File: src/rtl/fetch_ctrl.sv
// Fetch-stage controller: start-up hold, taken branches, multi-cycle load stalls,
// halt and PC run-off, plus a saturating retired-instruction counter.
module fetch_ctrl #(
  parameter int unsigned LOAD_LAT = 2,
  parameter logic [7:0]  MAX_PC   = 8'hFF
) (
  input  logic        CLK,
  input  logic        Init,
  input  logic        Start,
  input  logic [7:0]  PC,
  input  logic [8:0]  Instr,
  input  logic        Zero,
  output logic        Branch,
  output logic [2:0]  Target,
  output logic        Stall,
  output logic        done,
  output logic        Retire,
  output logic [15:0] InstrCount
);

  typedef enum logic [1:0] {IDLE, RUN, LOAD_WAIT, HALT} state_t;

  localparam logic [3:0] LOAD_INIT = 4'(LOAD_LAT - 1);

  state_t     state, state_next;
  logic [3:0] load_cnt, load_cnt_next;
  logic       load_done, load_done_next;
  logic       is_halt, is_branch, is_load, taken;

  always_comb begin
    is_halt   = (Instr == 9'h1FF);
    is_branch = (Instr[8:6] == 3'b111) && !is_halt;
    is_load   = (Instr[8:6] == 3'b110);
    case (Instr[5:3])
      3'b000:  taken = 1'b1;
      3'b001:  taken = Zero;
      3'b010:  taken = !Zero;
      default: taken = 1'b0;
    endcase
  end

  // load_done marks the cycle right after a load finished stalling, so the
  // still-visible load is passed through instead of being issued again.
  always_comb begin
    state_next     = state;
    load_cnt_next  = load_cnt;
    load_done_next = 1'b0;
    Branch         = 1'b0;
    Target         = 3'd0;
    Stall          = 1'b1;
    done           = 1'b0;
    Retire         = 1'b0;
    case (state)
      IDLE: begin
        if (Start) state_next = RUN;
      end
      RUN: begin
        if (is_halt || (PC == MAX_PC)) begin
          done       = 1'b1;
          Retire     = 1'b1;
          state_next = HALT;
        end else if (is_branch && taken) begin
          Branch = 1'b1;
          Target = Instr[2:0];
          Stall  = 1'b0;
          Retire = 1'b1;
        end else if (is_load && !load_done) begin
          Stall = 1'b1;
          if (LOAD_LAT == 1) begin
            load_done_next = 1'b1;
          end else begin
            load_cnt_next = LOAD_INIT;
            state_next    = LOAD_WAIT;
          end
        end else if (is_load) begin
          // Single-cycle loads have no LOAD_WAIT cycle to retire in, so they retire here.
          Stall  = 1'b0;
          Retire = (LOAD_LAT == 1);
        end else begin
          Stall  = 1'b0;
          Retire = 1'b1;
        end
      end
      LOAD_WAIT: begin
        if (load_cnt > 4'd1) begin
          load_cnt_next = load_cnt - 4'd1;
        end else begin
          Retire         = 1'b1;
          load_cnt_next  = 4'd0;
          load_done_next = 1'b1;
          state_next     = RUN;
        end
      end
      HALT: begin
        done = 1'b1;
      end
      default: begin
        state_next = IDLE;
      end
    endcase
  end

  always_ff @(posedge CLK or posedge Init) begin
    if (Init) begin
      state     <= IDLE;
      load_cnt  <= 4'd0;
      load_done <= 1'b0;
    end else begin
      state     <= state_next;
      load_cnt  <= load_cnt_next;
      load_done <= load_done_next;
    end
  end

  always_ff @(posedge CLK or posedge Init) begin
    if (Init) begin
      InstrCount <= 16'd0;
    end else if (Retire && (InstrCount != 16'hFFFF)) begin
      InstrCount <= InstrCount + 16'd1;
    end
  end

endmodule

File: config.mk
export PLATFORM = asap7
export DESIGN_NAME = fetch_ctrl
export DESIGN_NICKNAME = d
export VERILOG_FILES = /design/src/rtl/fetch_ctrl.sv
export SDC_FILE = /design/constraint.sdc
export NUM_CORES = 1
export LEC_CHECK = 0
export BUFFER_PORTS_ARGS = -buffer_cell BUFx2_ASAP7_75t_R
export CAP_MARGIN = 10
export CORE_MARGIN = 0.5
export CORE_UTILIZATION = 45
export CORNER = TC
export DETAILED_ROUTE_END_ITERATION = 16
export GPL_TIMING_DRIVEN = 0
export PLACE_DENSITY = 0.77
export RECOVER_POWER = 50
export SYNTH_ARGS = -nofsm -noshare
export SYNTH_HDL_FRONTEND = slang
export SYNTH_SLANG_ARGS = --single-unit
File: constraint.sdc
# times in ps, capacitances in fF
create_clock -name CLK -period 310 [get_ports CLK]
set_input_delay 46.5 -clock CLK [delete_from_list [all_inputs] [get_ports CLK]]
set_output_delay 46.5 -clock CLK [all_outputs]
set_load 2 [all_outputs]
### Word-level counts from Yosys, hierarchy flattened

Cells that the tools add are included.

* bits in registers: 23
* input port bits: 21
* output and inout port bits: 23
* logic and storage cells: 69

* $add $sub $neg: 2
* $lt $le $gt $ge: 1
* equal/unequal tests: 17
* multiplexer cells: 31
* reduce and logical (&&, ||, !) cells: 14

Operators by type and width (number)
* $add 16x1->16 const B: 1
* $mux 4: 4
* $ne 16x16->1 const B: 1
* $mux 1: 14
* $mux 2: 5
* $ne 2x2->1 const B: 5
* $eq 9x9->1 const B: 1
* $mux 3: 3
* $eq 8x8->1 const B: 1
* $pmux 4 s2: 1
* $eq 3x3->1 const B: 2
* $ne 3x3->1 const B: 2
* $pmux 2 s3: 1
* $reduce_and 5->1: 1
* $eq 2x2->1 const B: 2
* $gt 4x1->1 const B: 1
* $logic_and 1x1->1: 4
* $pmux 1 s2: 2
* $reduce_and 4->1: 1
* $sub 4x1->4 const B: 1
* $eq 3x1->1 const B: 1
* $eq 3x2->1 const B: 1
* $logic_not 1->1: 3
* $logic_not 3->1: 1
* 6 further kinds: 6

### Longest topological paths before layout

Gate-level depths: netlist (run 1).

* depth in word-level cells: 8
* mapped depth: 7
* mapped depth without buffers: 5

### Worst setup path before layout (run 1)

Ideal clock, no wire load.

* path type: reg-to-reg
* from: register InstrCount[0]
* to: register InstrCount[14]
* library setup time: 8.4 ps
* arrival: 303.4 ps
* required time: 301.6 ps
* slack: -1.8 ps
* stages on the path, launching flop included: 6
* buffers on the path: 0
* period minus slack after synthesis: 311.8 ps
* cells stage by stage: DFFASRHQNx1 OR4x1 OR5x2 OR3x1 OR5x1 OA21x2

* word-level cells in the longest chain between the ends: 2
* elaborated cells on any way between the ends: 3
* those cells by class: add/sub: 1; eq/ne: 1; reduce/logical: 1

Ends and longest elaborated chain
* start: declaration: line 18 `output logic [15:0] InstrCount`
* start signal: assignment: line 119 `InstrCount <= InstrCount + 16'd1;`
* branches (longest 2 deep; another with $add 16x1->16)

Parallel ways; which one is timed is not known.
A chain may end at the register's enable or synchronous reset.

### Worst setup path after layout (run 1)

* from: register InstrCount[2]
* to: register InstrCount[14]

The elaborated chain is that of the path after synthesis.

==> results_dict.tcl, run 1 <==
set metrics [dict create \
    outcome "completed" \
    layout_common_cells "46 x BUFx2, 31 x INVx1, 23 x DFFASRHQNx1, 23 x TIEHIx1, 16 x BUFx3" \
    hold_viol 0 \
    gp_congestion 0.500 \
    holdWs_ps 38.1 \
    reg2reg_setup_slack_ps 4 \
    clk_latency_ps 48 \
    switchingPower_w 0.0000872 \
    worst_pin_slew_ps 198 \
    crit_slowest_cell "DFFASRHQNx1" \
    post-route-period-util_pct 98.7 \
    grt_util_m3_pct 15.5 \
    crit_family "simple AND/OR/NAND/NOR gates" \
    track_usage_pct 8.11 \
    ys_seq_elements 23 \
    rsz0062_at_grt "yes" \
    drv_slew 0 \
    synthCells 147 \
    core_um2 42.7 \
    ir_drop_uv 2610 \
    cp-end-kind "flop" \
    die_height_um 7.64 \
    synth.yosys.seq_area_share_pct 44.0 \
    grt_max_degree 24 \
    clockBufferDepth 2 \
    port_buffers 43 \
    slew_headroom_pct 38.2 \
    worstPathArrival_ps 354 \
    fin_nets 250 \
    antenna_cells 0 \
    grt_pass1_wl_um 619 \
    synthXorXnorAreaFrac_pct 5.66 \
    final_util_pct 62.6 \
    seqPwrFrac_pct 43.0 \
    drtPass1Iterations 3 \
    cts.clk_slew.worst_paths_ps 38 \
    fin_skew_ps 4.15 \
    post_synth.cell_area_avg_um2 0.135 \
    maxCapViolCount 0 \
    grt_pass1_vias 1541 \
    swShare_pct 36.5 \
    wl_per_cell_um 1.30 \
    p_leak_nw 22.0 \
    hp-class "input port to async pin" \
    synth-async-reset-ratio_pct 100 \
    path_cells "OR4x1 > OR5x2 > OR3x1 > OR5x1 > OA21x2" \
    startpoint_type "flop" \
    synth_comb_area_leader "simple AND/OR/NAND/NOR gates" \
    setup_viol 0 \
    place_inst 260 \
    cts_tree "done" \
    fmax_mhz 3270 \
    synth_adder_area_share_pct 0 \
    critPathMaxStageDelay_ps 72 \
    grt_busiest_layer "M2" \
    fillerInstances 236 \
    crit_buf_inv 0 \
    cts_max_level 1 \
    r2r-start "InstrCount[2]" \
    drtAntennaViolNets 0 \
    total_power_w 0.000239 \
    ys_warn_count 1 \
    dieArea_um2 58.3 \
    area_growth_syn_to_layout_pct 34.8 \
    path_max_fanout 7 \
    use_m2_pct 19.2 \
    root_buffer "BUFx2" \
    die_w_um 7.64 \
    placed_area_um2 25.3 \
    synth_compound_area_share_pct 15.1 \
    drt_wl_total_um 358 \
    drc_errors 0 \
    stdcell_area_um2 26.7 \
    reg2reg_to "InstrCount[14]" \
    critical_path_class "flop to flop" \
    synth.cell_area_um2 19.8 \
    cellPowerDensity_nw_per_um2 8950 \
    drive_gt1_share_pct 40.8 \
    combinationalPowerShare_pct 40.6 \
    dp_hpwl_um 262 \
    initial_utilization_pct 46.4 \
    initialDrtViolationCount 11 \
    routed_via_density 5.89 \
    synth_cell_type_count 29 \
    gr-total-overflow 0 \
    synth-main-ff-cell "DFFASRHQNx1" \
    fin_cells 276 \
    internal_power_w 0.000152 \
    ioPinCount 44 \
    cts_num_sinks 23 \
    num_rows 24 \
    period_minus_slack_ps 306 \
    m4_usage_pct 1.87 \
    clock_power_share_pct 16.3 \
    cp.required_ps 358 \
    yosys.area_share.simple_pct 26.5 \
    vias 1627 \
    final_common_cell "BUFx2" \
    reg2regPathDepth 5 \
    numCtsBuffers 3 \
]
## worst max-delay path by stage
stage	slack (ps)	end	cells past startpoint	start
finish	4	InstrCount[14]	5	InstrCount[2]
detailed placement	-24	InstrCount[9]	8	Instr[5]
global placement	-25	InstrCount[9]	8	Instr[5]
global route	-5	InstrCount[14]	5	InstrCount[2]
floorplan	5	InstrCount[14]	5	InstrCount[0]
CTS	2	InstrCount[14]	5	InstrCount[1]
## cell families (layout without fill, tap and decap cells)
logic type / Yosys count / count (layout)
AOI/OAI and AO/OA: 26 / 26
xor gates and xnor gates: 7 / 7
and+or+nand+nor: 55 / 55
other: 1 / 23
buffers and inverters: 35 / 94
DFF: 23 / 23
## area by class of cell
type | count | area (um2) | area share (%)
timing repair buffer | 57 | 4.37 | 16.4
tie | 23 | 1.01 | 3.76
inverter | 32 | 1.41 | 5.29
clock buffer | 4 | 0.292 | 1.09
sequential | 23 | 8.72 | 32.6
tap | 48 | 1.40 | 5.24
multi-input combinational | 88 | 9.43 | 35.3
buffer | 1 | 0.0875 | 0.327
## per-stage QoR
step | worst slack, ps | TNS, ps
2_1_floorplan | 5.07 | 0
3_3_place_gp | -24.7 | -127
3_5_place_dp | -23.6 | -117
4_1_cts | 1.59 | 0
5_1_grt | -5.48 | -5.63
6_report | 3.98 | 0
## power groups by stage
stage,sequential (W),clock [W],combinational [W]
after floorplan,0.000107,0,0.0000609
after global placement,0.000110,0,0.0000836
after detailed placement,0.000110,0,0.0000841
after CTS,0.000104,0.0000393,0.0000945
after global routing,0.000104,0.0000421,0.000102
final,0.000103,0.0000391,0.0000972
## sequential cells by signal (all words and copies together), names as in the netlist
signal      cells
state           2
load_cnt        4
load_done       1
InstrCount     16
## per-layer routing
layer / wire length (um) / vias up
M7: 0 / -
M6: 0 / 0
M5: 21 / 0
M4: 31 / 39
M3: 174 / 106
M2: 132 / 848
M1: - / 634
## synth_stat cells, types with 2 or more instances
cell	n	share of area (%)
AO32x1	2	1.2
NOR2x1	7	3.1
OR4x1	7	3.6
OR2x2	3	1.3
XNOR2x2	7	5.7
OAI21x1	2	1.2
NAND2x1	6	2.6
AND2x2	6	2.6
AOI21x1	4	2.4
INVx1	32	7.1
OR5x1	3	1.8
AO21x1	4	1.8
OR3x1	11	4.9
AND3x1	4	1.8
AND4x1	5	2.6
OA21x2	7	3.6
OA211x2	2	1.2
DFFASRHQNx1	23	44
AOI22x1	2	1.5
## repair_timing
item	in CTS	in global routing
gates cloned	0	0
hold buffers	0	0
gates resized for setup	2	4
setup endpoints to repair	14	5
setup buffers	11	3
pin swaps	3	6
(Power assumes the default switching activity.)
==> run 2: changes to the inputs <==
==> constraint.sdc (replaced) <==
# times in ps, capacitances in fF
create_clock -name CLK -period 310 [get_ports CLK]
set_input_delay 31 -clock CLK [delete_from_list [all_inputs] [get_ports CLK]]
set_output_delay 31 -clock CLK [all_outputs]
set_load 2 [all_outputs]
==> results_dict.tcl, run 2 (synthesis gave the netlist of run 1 again) <==
set metrics [dict create \
    final_common_cell "BUFx2" \
    track_usage_pct 7.96 \
    area_growth_syn_to_layout_pct 36.5 \
    placed_area_um2 25.3 \
    numCtsBuffers 3 \
    rsz0062_at_grt "yes" \
    wl_m4_um 28 \
    routed_via_density 6.00 \
    port_buffers 43 \
    wl_per_cell_um 1.31 \
    cts.clk_slew.worst_paths_ps 39 \
    fin_skew_ps 4.63 \
    worstPathArrival_ps 356 \
    p_leak_nw 22.9 \
    hp-class "input port to async pin" \
    fin_tns_setup_ps 0 \
    drtPass1Iterations 3 \
    fillerInstances 234 \
    clk_latency_ps 49 \
    layout_common_cells "47 x BUFx2, 31 x INVx1, 23 x DFFASRHQNx1, 23 x TIEHIx1, 16 x BUFx3" \
    fmax_mhz 3280 \
    cts_tree "done" \
    initial_utilization_pct 46.4 \
    routed.top_layer "M5" \
    stdcell_area_um2 27.1 \
    post-route-period-util_pct 98.2 \
    cp-end-kind "flop" \
    worst_pin_slew_ps 197 \
    drt_wl_total_um 366 \
    outcome "completed" \
    die_height_um 7.64 \
    reg_top3 "InstrCount (16), load_cnt (4), state (2)" \
    drc_errors 0 \
    ir_drop_uv 2600 \
    hold_viol 0 \
    multi_input_area_um2 9.42 \
    clockBufferDepth 2 \
    slew_headroom_pct 38.3 \
    grt_pass1_wl_um 608 \
    cts_num_sinks 23 \
    holdWs_ps 20.9 \
    vias 1673 \
    cp.required_ps 362 \
    cellPowerDensity_nw_per_um2 8960 \
    drive_gt1_share_pct 41.1 \
    route.m3.wl_um 178 \
    cts_hold_buf 0 \
    drv_slew 0 \
    root_buffer "BUFx2" \
    gp_congestion 0.500 \
    period_minus_slack_ps 304 \
    die_w_um 7.64 \
    initialDrtViolationCount 17 \
    grt_pass1_vias 1517 \
    setup_viol 0 \
    critical_path_class "flop to flop" \
    dp_hpwl_um 262 \
    top_register "InstrCount" \
    cts_max_level 1 \
    ioPinCount 44 \
    gr-total-overflow 0 \
    fin_nets 253 \
    antenna_cells 0 \
    startpoint_type "flop" \
    path_max_fanout 7 \
    largest_reg_flops 16 \
    drtAntennaViolNets 0 \
    num_rows 24 \
    drt-m2-wl_um 137 \
    grt_max_degree 24 \
    dieArea_um2 58.3 \
    regArea_um2 8.72 \
    maxCapViolCount 0 \
    core_um2 42.7 \
]
[run 2: cell count changes in the layout (fill, tap and decap cells not counted), sizes merged]
cell  previous run  this run
BUF             62        65
[run 2: repair_timing]
action                                  4_1_cts  5_1_grt
pin swaps                                     1        5
endpoints found under the setup margin       14        5
setup buffers                                 8        8
endpoints found under the hold margin         0        0
resized for setup                             2        0
[run 2: worst paths after layout]
path,from,end,slack (ps),cells after the start
max in group asynchronous,Init,InstrCount[3],249,2
worst max register to register,InstrCount[2],InstrCount[13],6,6
worst min register to register,load_cnt[2],load_cnt[2],64,1
worst min-delay path,Init,load_cnt[0],21,2
min in group CLK,Instr[6],state[1],30,4
worst max-delay path,InstrCount[2],InstrCount[13],6,6
[run 2: worst max-delay path, cell delays in order (launching register included)]
cell and delay (ps):
DFFASRHQNx1 72, OR4x1 46, OR5x2 72, OR3x1 41
BUFx6f 22, OR4x1 34, OA21x2 18
[run 2: stage by stage]
stage | worst slack (ps) | total power [W] | cells | utilization (%)
floorplan | 5.07 | 0.000168 | 169 | -
global placement | -24.2 | 0.000193 | 260 | 59.3
detailed placement | -22.7 | 0.000194 | 260 | 59.3
CTS | 1.59 | 0.000236 | 272 | 61.8
global route | -1.30 | 0.000252 | 279 | 63.4
finish | 5.58 | 0.000243 | 279 | 63.4
[run 2: power breakdown]
group          switching [W]  internal [W]
clock network      0.0000263     0.0000132
logic              0.0000479     0.0000523
registers          0.0000140     0.0000888
[run 2: routing by layer]
layer  vias to the layer above  GRT usage (%)
M7                           -              0
M6                           0              0
M5                           0           3.17
M4                          39           1.87
M3                         105           15.2
M2                         889           18.7
M1                         640              -
[run 2: final cells by class]
type                            count  share of cell area (%)
Multi-Input combinational cell     88                    34.8
Sequential cell                    23                    32.2
Timing Repair Buffer               59                    17.0
Inverter                           32                    5.22
Tap cell                           48                    5.17
Tie cell                           23                    3.72
Clock buffer                        4                    1.08
Buffer                              2                   0.862
==> run 3: changes to the inputs <==
--- a/config.mk
+++ b/config.mk
@@ -5,14 +5,16 @@
 export SDC_FILE = /design/constraint.sdc
 export NUM_CORES = 1
 export LEC_CHECK = 0
+export ABC_AREA = 1
 export BUFFER_PORTS_ARGS = -buffer_cell BUFx2_ASAP7_75t_R
 export CAP_MARGIN = 10
 export CORE_MARGIN = 0.5
 export CORE_UTILIZATION = 45
 export CORNER = TC
 export DETAILED_ROUTE_END_ITERATION = 16
+export GPL_ROUTABILITY_DRIVEN = 0
 export GPL_TIMING_DRIVEN = 0
-export PLACE_DENSITY = 0.77
+export PLACE_DENSITY = 0.74
 export RECOVER_POWER = 50
 export SYNTH_ARGS = -nofsm -noshare
 export SYNTH_HDL_FRONTEND = slang
==> results_dict.tcl, run 3 <==
set metrics [dict create \
    reg_top3 "InstrCount (16), load_cnt (4), state (2)" \
    track_usage_pct 7.40 \
    final_common_cell "BUFx2" \
    hold_viol 0 \
    clk_latency_ps 49 \
    clockBufferDepth 2 \
    fin_skew_ps 4.15 \
    die_w_um 8.86 \
    post_synth.cell_area_avg_um2 0.140 \
    swShare_pct 46.1 \
    cp.required_ps 279 \
    yosysTopAreaCell "DFFASRHQNx1" \
    die_height_um 8.86 \
    holdWs_ps 28.4 \
    synth.yosys.seq_area_share_pct 31.4 \
    cts_num_sinks 23 \
    layout_common_cells "47 x BUFx2, 23 x DFFASRHQNx1, 23 x TIEHIx1, 21 x INVx1" \
    period_minus_slack_ps 302 \
    dp_hpwl_um 350 \
    ys_seq_elements 23 \
    startpoint_type "flop" \
    initial_utilization_pct 47.2 \
    drive_gt1_share_pct 42.5 \
    rsz0062_at_grt "yes" \
    hp-class "input port to async pin" \
    grt_pass1_vias 1795 \
    cp-end-kind "primary output" \
    dieArea_um2 78.4 \
    final_util_pct 60.9 \
    p_leak_nw 28.0 \
    worstPathArrival_ps 271 \
    drv_slew 0 \
    synth_cell_type_count 28 \
    worst_pin_slew_ps 205 \
    post-route-period-util_pct 97.3 \
    yosys-top-cells-count "23 x DFFASRHQNx1, 21 x INVx1, 20 x AOI21x1, 20 x NAND2x1, 20 x NOR2x1" \
    maxCapViolCount 0 \
    ir_drop_uv 5020 \
    antenna_cells 0 \
    largest_reg_flops 16 \
    critical_path_class "flop to primary output" \
    drtPass1Iterations 4 \
    grt_pass1_wl_um 744 \
    cts_max_level 1 \
    synth.cell_area_um2 27.8 \
    cts.clk_slew.worst_paths_ps 40 \
    slew_headroom_pct 35.9 \
    fmax_mhz 3310 \
    synth_comb_area_leader "simple AND/OR/NAND/NOR gates" \
    fin_nets 309 \
    path_max_fanout 4 \
    clock_power_share_pct 5.6 \
    cts_tree "done" \
    synthXorXnorAreaFrac_pct 5.77 \
    ys_warn_count 1 \
    routed_via_density 5.49 \
    synth-async-reset-ratio_pct 100 \
    top_register "InstrCount" \
    total_power_w 0.000722 \
    yosys.area_share.simple_pct 36.0 \
    grt_max_degree 24 \
    gr-total-overflow 0 \
    vias 1883 \
    initialDrtViolationCount 17 \
    outcome "completed" \
    synthCells 199 \
    core_um2 58.8 \
    combinationalPowerShare_pct 73.4 \
    seqPwrFrac_pct 21.0 \
    yosysTopAreaCellShare_pct 31.4 \
    synth_adder_area_share_pct 0 \
    wl_per_cell_um 1.29 \
    root_buffer "BUFx2" \
    drc_errors 0 \
    synth-main-ff-cell "DFFASRHQNx1" \
    yosysMostFrequentCell "DFFASRHQNx1" \
    drtAntennaViolNets 0 \
    cts_hold_buf 0 \
    synth_compound_area_share_pct 17.0 \
    synthTopCellsByArea "DFFASRHQNx1 31%, AOI21x1 8.4%, NOR3x1 7.5%" \
    num_rows 28 \
    switchingPower_w 0.000333 \
    place_inst 320 \
    numCtsBuffers 3 \
    ioPinCount 44 \
    cellPowerDensity_nw_per_um2 20100 \
    fin_cells 343 \
    drt_wl_total_um 442 \
    setup_viol 0 \
    area_growth_syn_to_layout_pct 29.0 \
    internal_power_w 0.000389 \
    port_buffers 43 \
]
==> run 3: cell types whose count changed in the layout (fill, tap and decap cells not counted), sizes merged, moves of 4 or more <==
cell / before / now
BUF: 65 / 72
OA21: 7 / 1
AND4: 5 / 0
XNOR2: 7 / 1
OR3: 11 / 1
OR5: 4 / 0
OAI21: 2 / 15
XOR2: 0 / 9
NOR3: 1 / 14
OR4: 7 / 1
NAND2: 6 / 23
NOR2: 8 / 33
AOI21: 4 / 20
==> run 3: timing repair <==
| action | 4_1_cts | 5_1_grt |
|---|---|---|
| resized for setup | 7 | 1 |
| cloned | 0 | 0 |
| pin swaps | 1 | 2 |
| endpoints found under the setup margin | 14 | 14 |
| setup buffers | 10 | 9 |
==> run 3: worst max-delay path, cell delays in order (launching register included) <==
cell and delay [ps]:
DFFASRHQNx1 74, INVx2 15, NOR2x1 14, NAND2x1 23
OAI21x1 16, AOI21x1 17, BUFx6f 21, INVx6 8
BUFx12f 16, BUFx6f 16
==> run 3: kinds of logic after synthesis <==
| kind of cell | after synthesis |
|---|---|
| and+or+nand+nor | 87 |
| AOI/OAI and AO/OA | 42 |
| buffers and inverters | 36 |
| DFF | 23 |
| xor gates and xnor gates | 10 |
| other | 1 |
==> run 3: power groups by stage <==
| stage | registers, W | logic [W] | clock network, W |
|---|---|---|---|
| 2_1_floorplan | 0.000161 | 0.000392 | 0 |
| 3_3_place_gp | 0.000164 | 0.000451 | 0 |
| 3_5_place_dp | 0.000164 | 0.000455 | 0 |
| 4_1_cts | 0.000155 | 0.000503 | 0.0000413 |
| 5_1_grt | 0.000154 | 0.000552 | 0.0000431 |
| 6_report | 0.000152 | 0.000529 | 0.0000405 |
==> run 3: worst paths after layout <==
| path | from | to | slack, ps | depth (start not counted) |
|---|---|---|---|---|
| setup / recovery | state[0] | Retire | 8 | 9 |
| min in group CLK | Instr[2] | state[0] | 37 | 5 |
| hold / removal | Init | InstrCount[11] | 28 | 2 |
| hold reg to reg | load_cnt[3] | load_cnt[3] | 53 | 1 |
| max in group asynchronous | Init | InstrCount[1] | 249 | 2 |
| setup reg to reg | InstrCount[5] | InstrCount[6] | 14 | 9 |
==> run 3: cell type report <==
type                            instances  area [um2]
Buffer                                  6        1.33
Tie cell                               23        1.01
Clock buffer                            4       0.292
Timing Repair Buffer                   62        4.93
Tap cell                               56        1.63
Multi-Input combinational cell        139        16.4
Fill cell                             346        23.0
Inverter                               30        1.50
Sequential cell                        23        8.72
==> run 3: stage by stage <==
stage / setup WS, ps / TNS (ps) / cell area [um2]
3_3_place_gp: -0.198 / -0.276 / 33.5
4_1_cts: -0.554 / -0.554 / 34.9
5_1_grt: -2.94 / -2.94 / 35.8
3_5_place_dp: -1.05 / -2.46 / 33.5
6_report: 8.25 / 0 / 35.8
2_1_floorplan: 18.1 / 0 / 28.7
==> run 3: metal layers <==
layer / vias to the layer above / track usage (%) / wire length (um) / part of all wire (%)
M6: 0 / 0 / 0 / 0
M7: - / 0 / 0 / 0
M4: 19 / 1.38 / 24 / 5.4
M5: 0 / 2.54 / 12 / 2.7
M3: 76 / 15.0 / 222 / 50
M1: 774 / - / - / -
M2: 1014 / 17.0 / 183 / 41
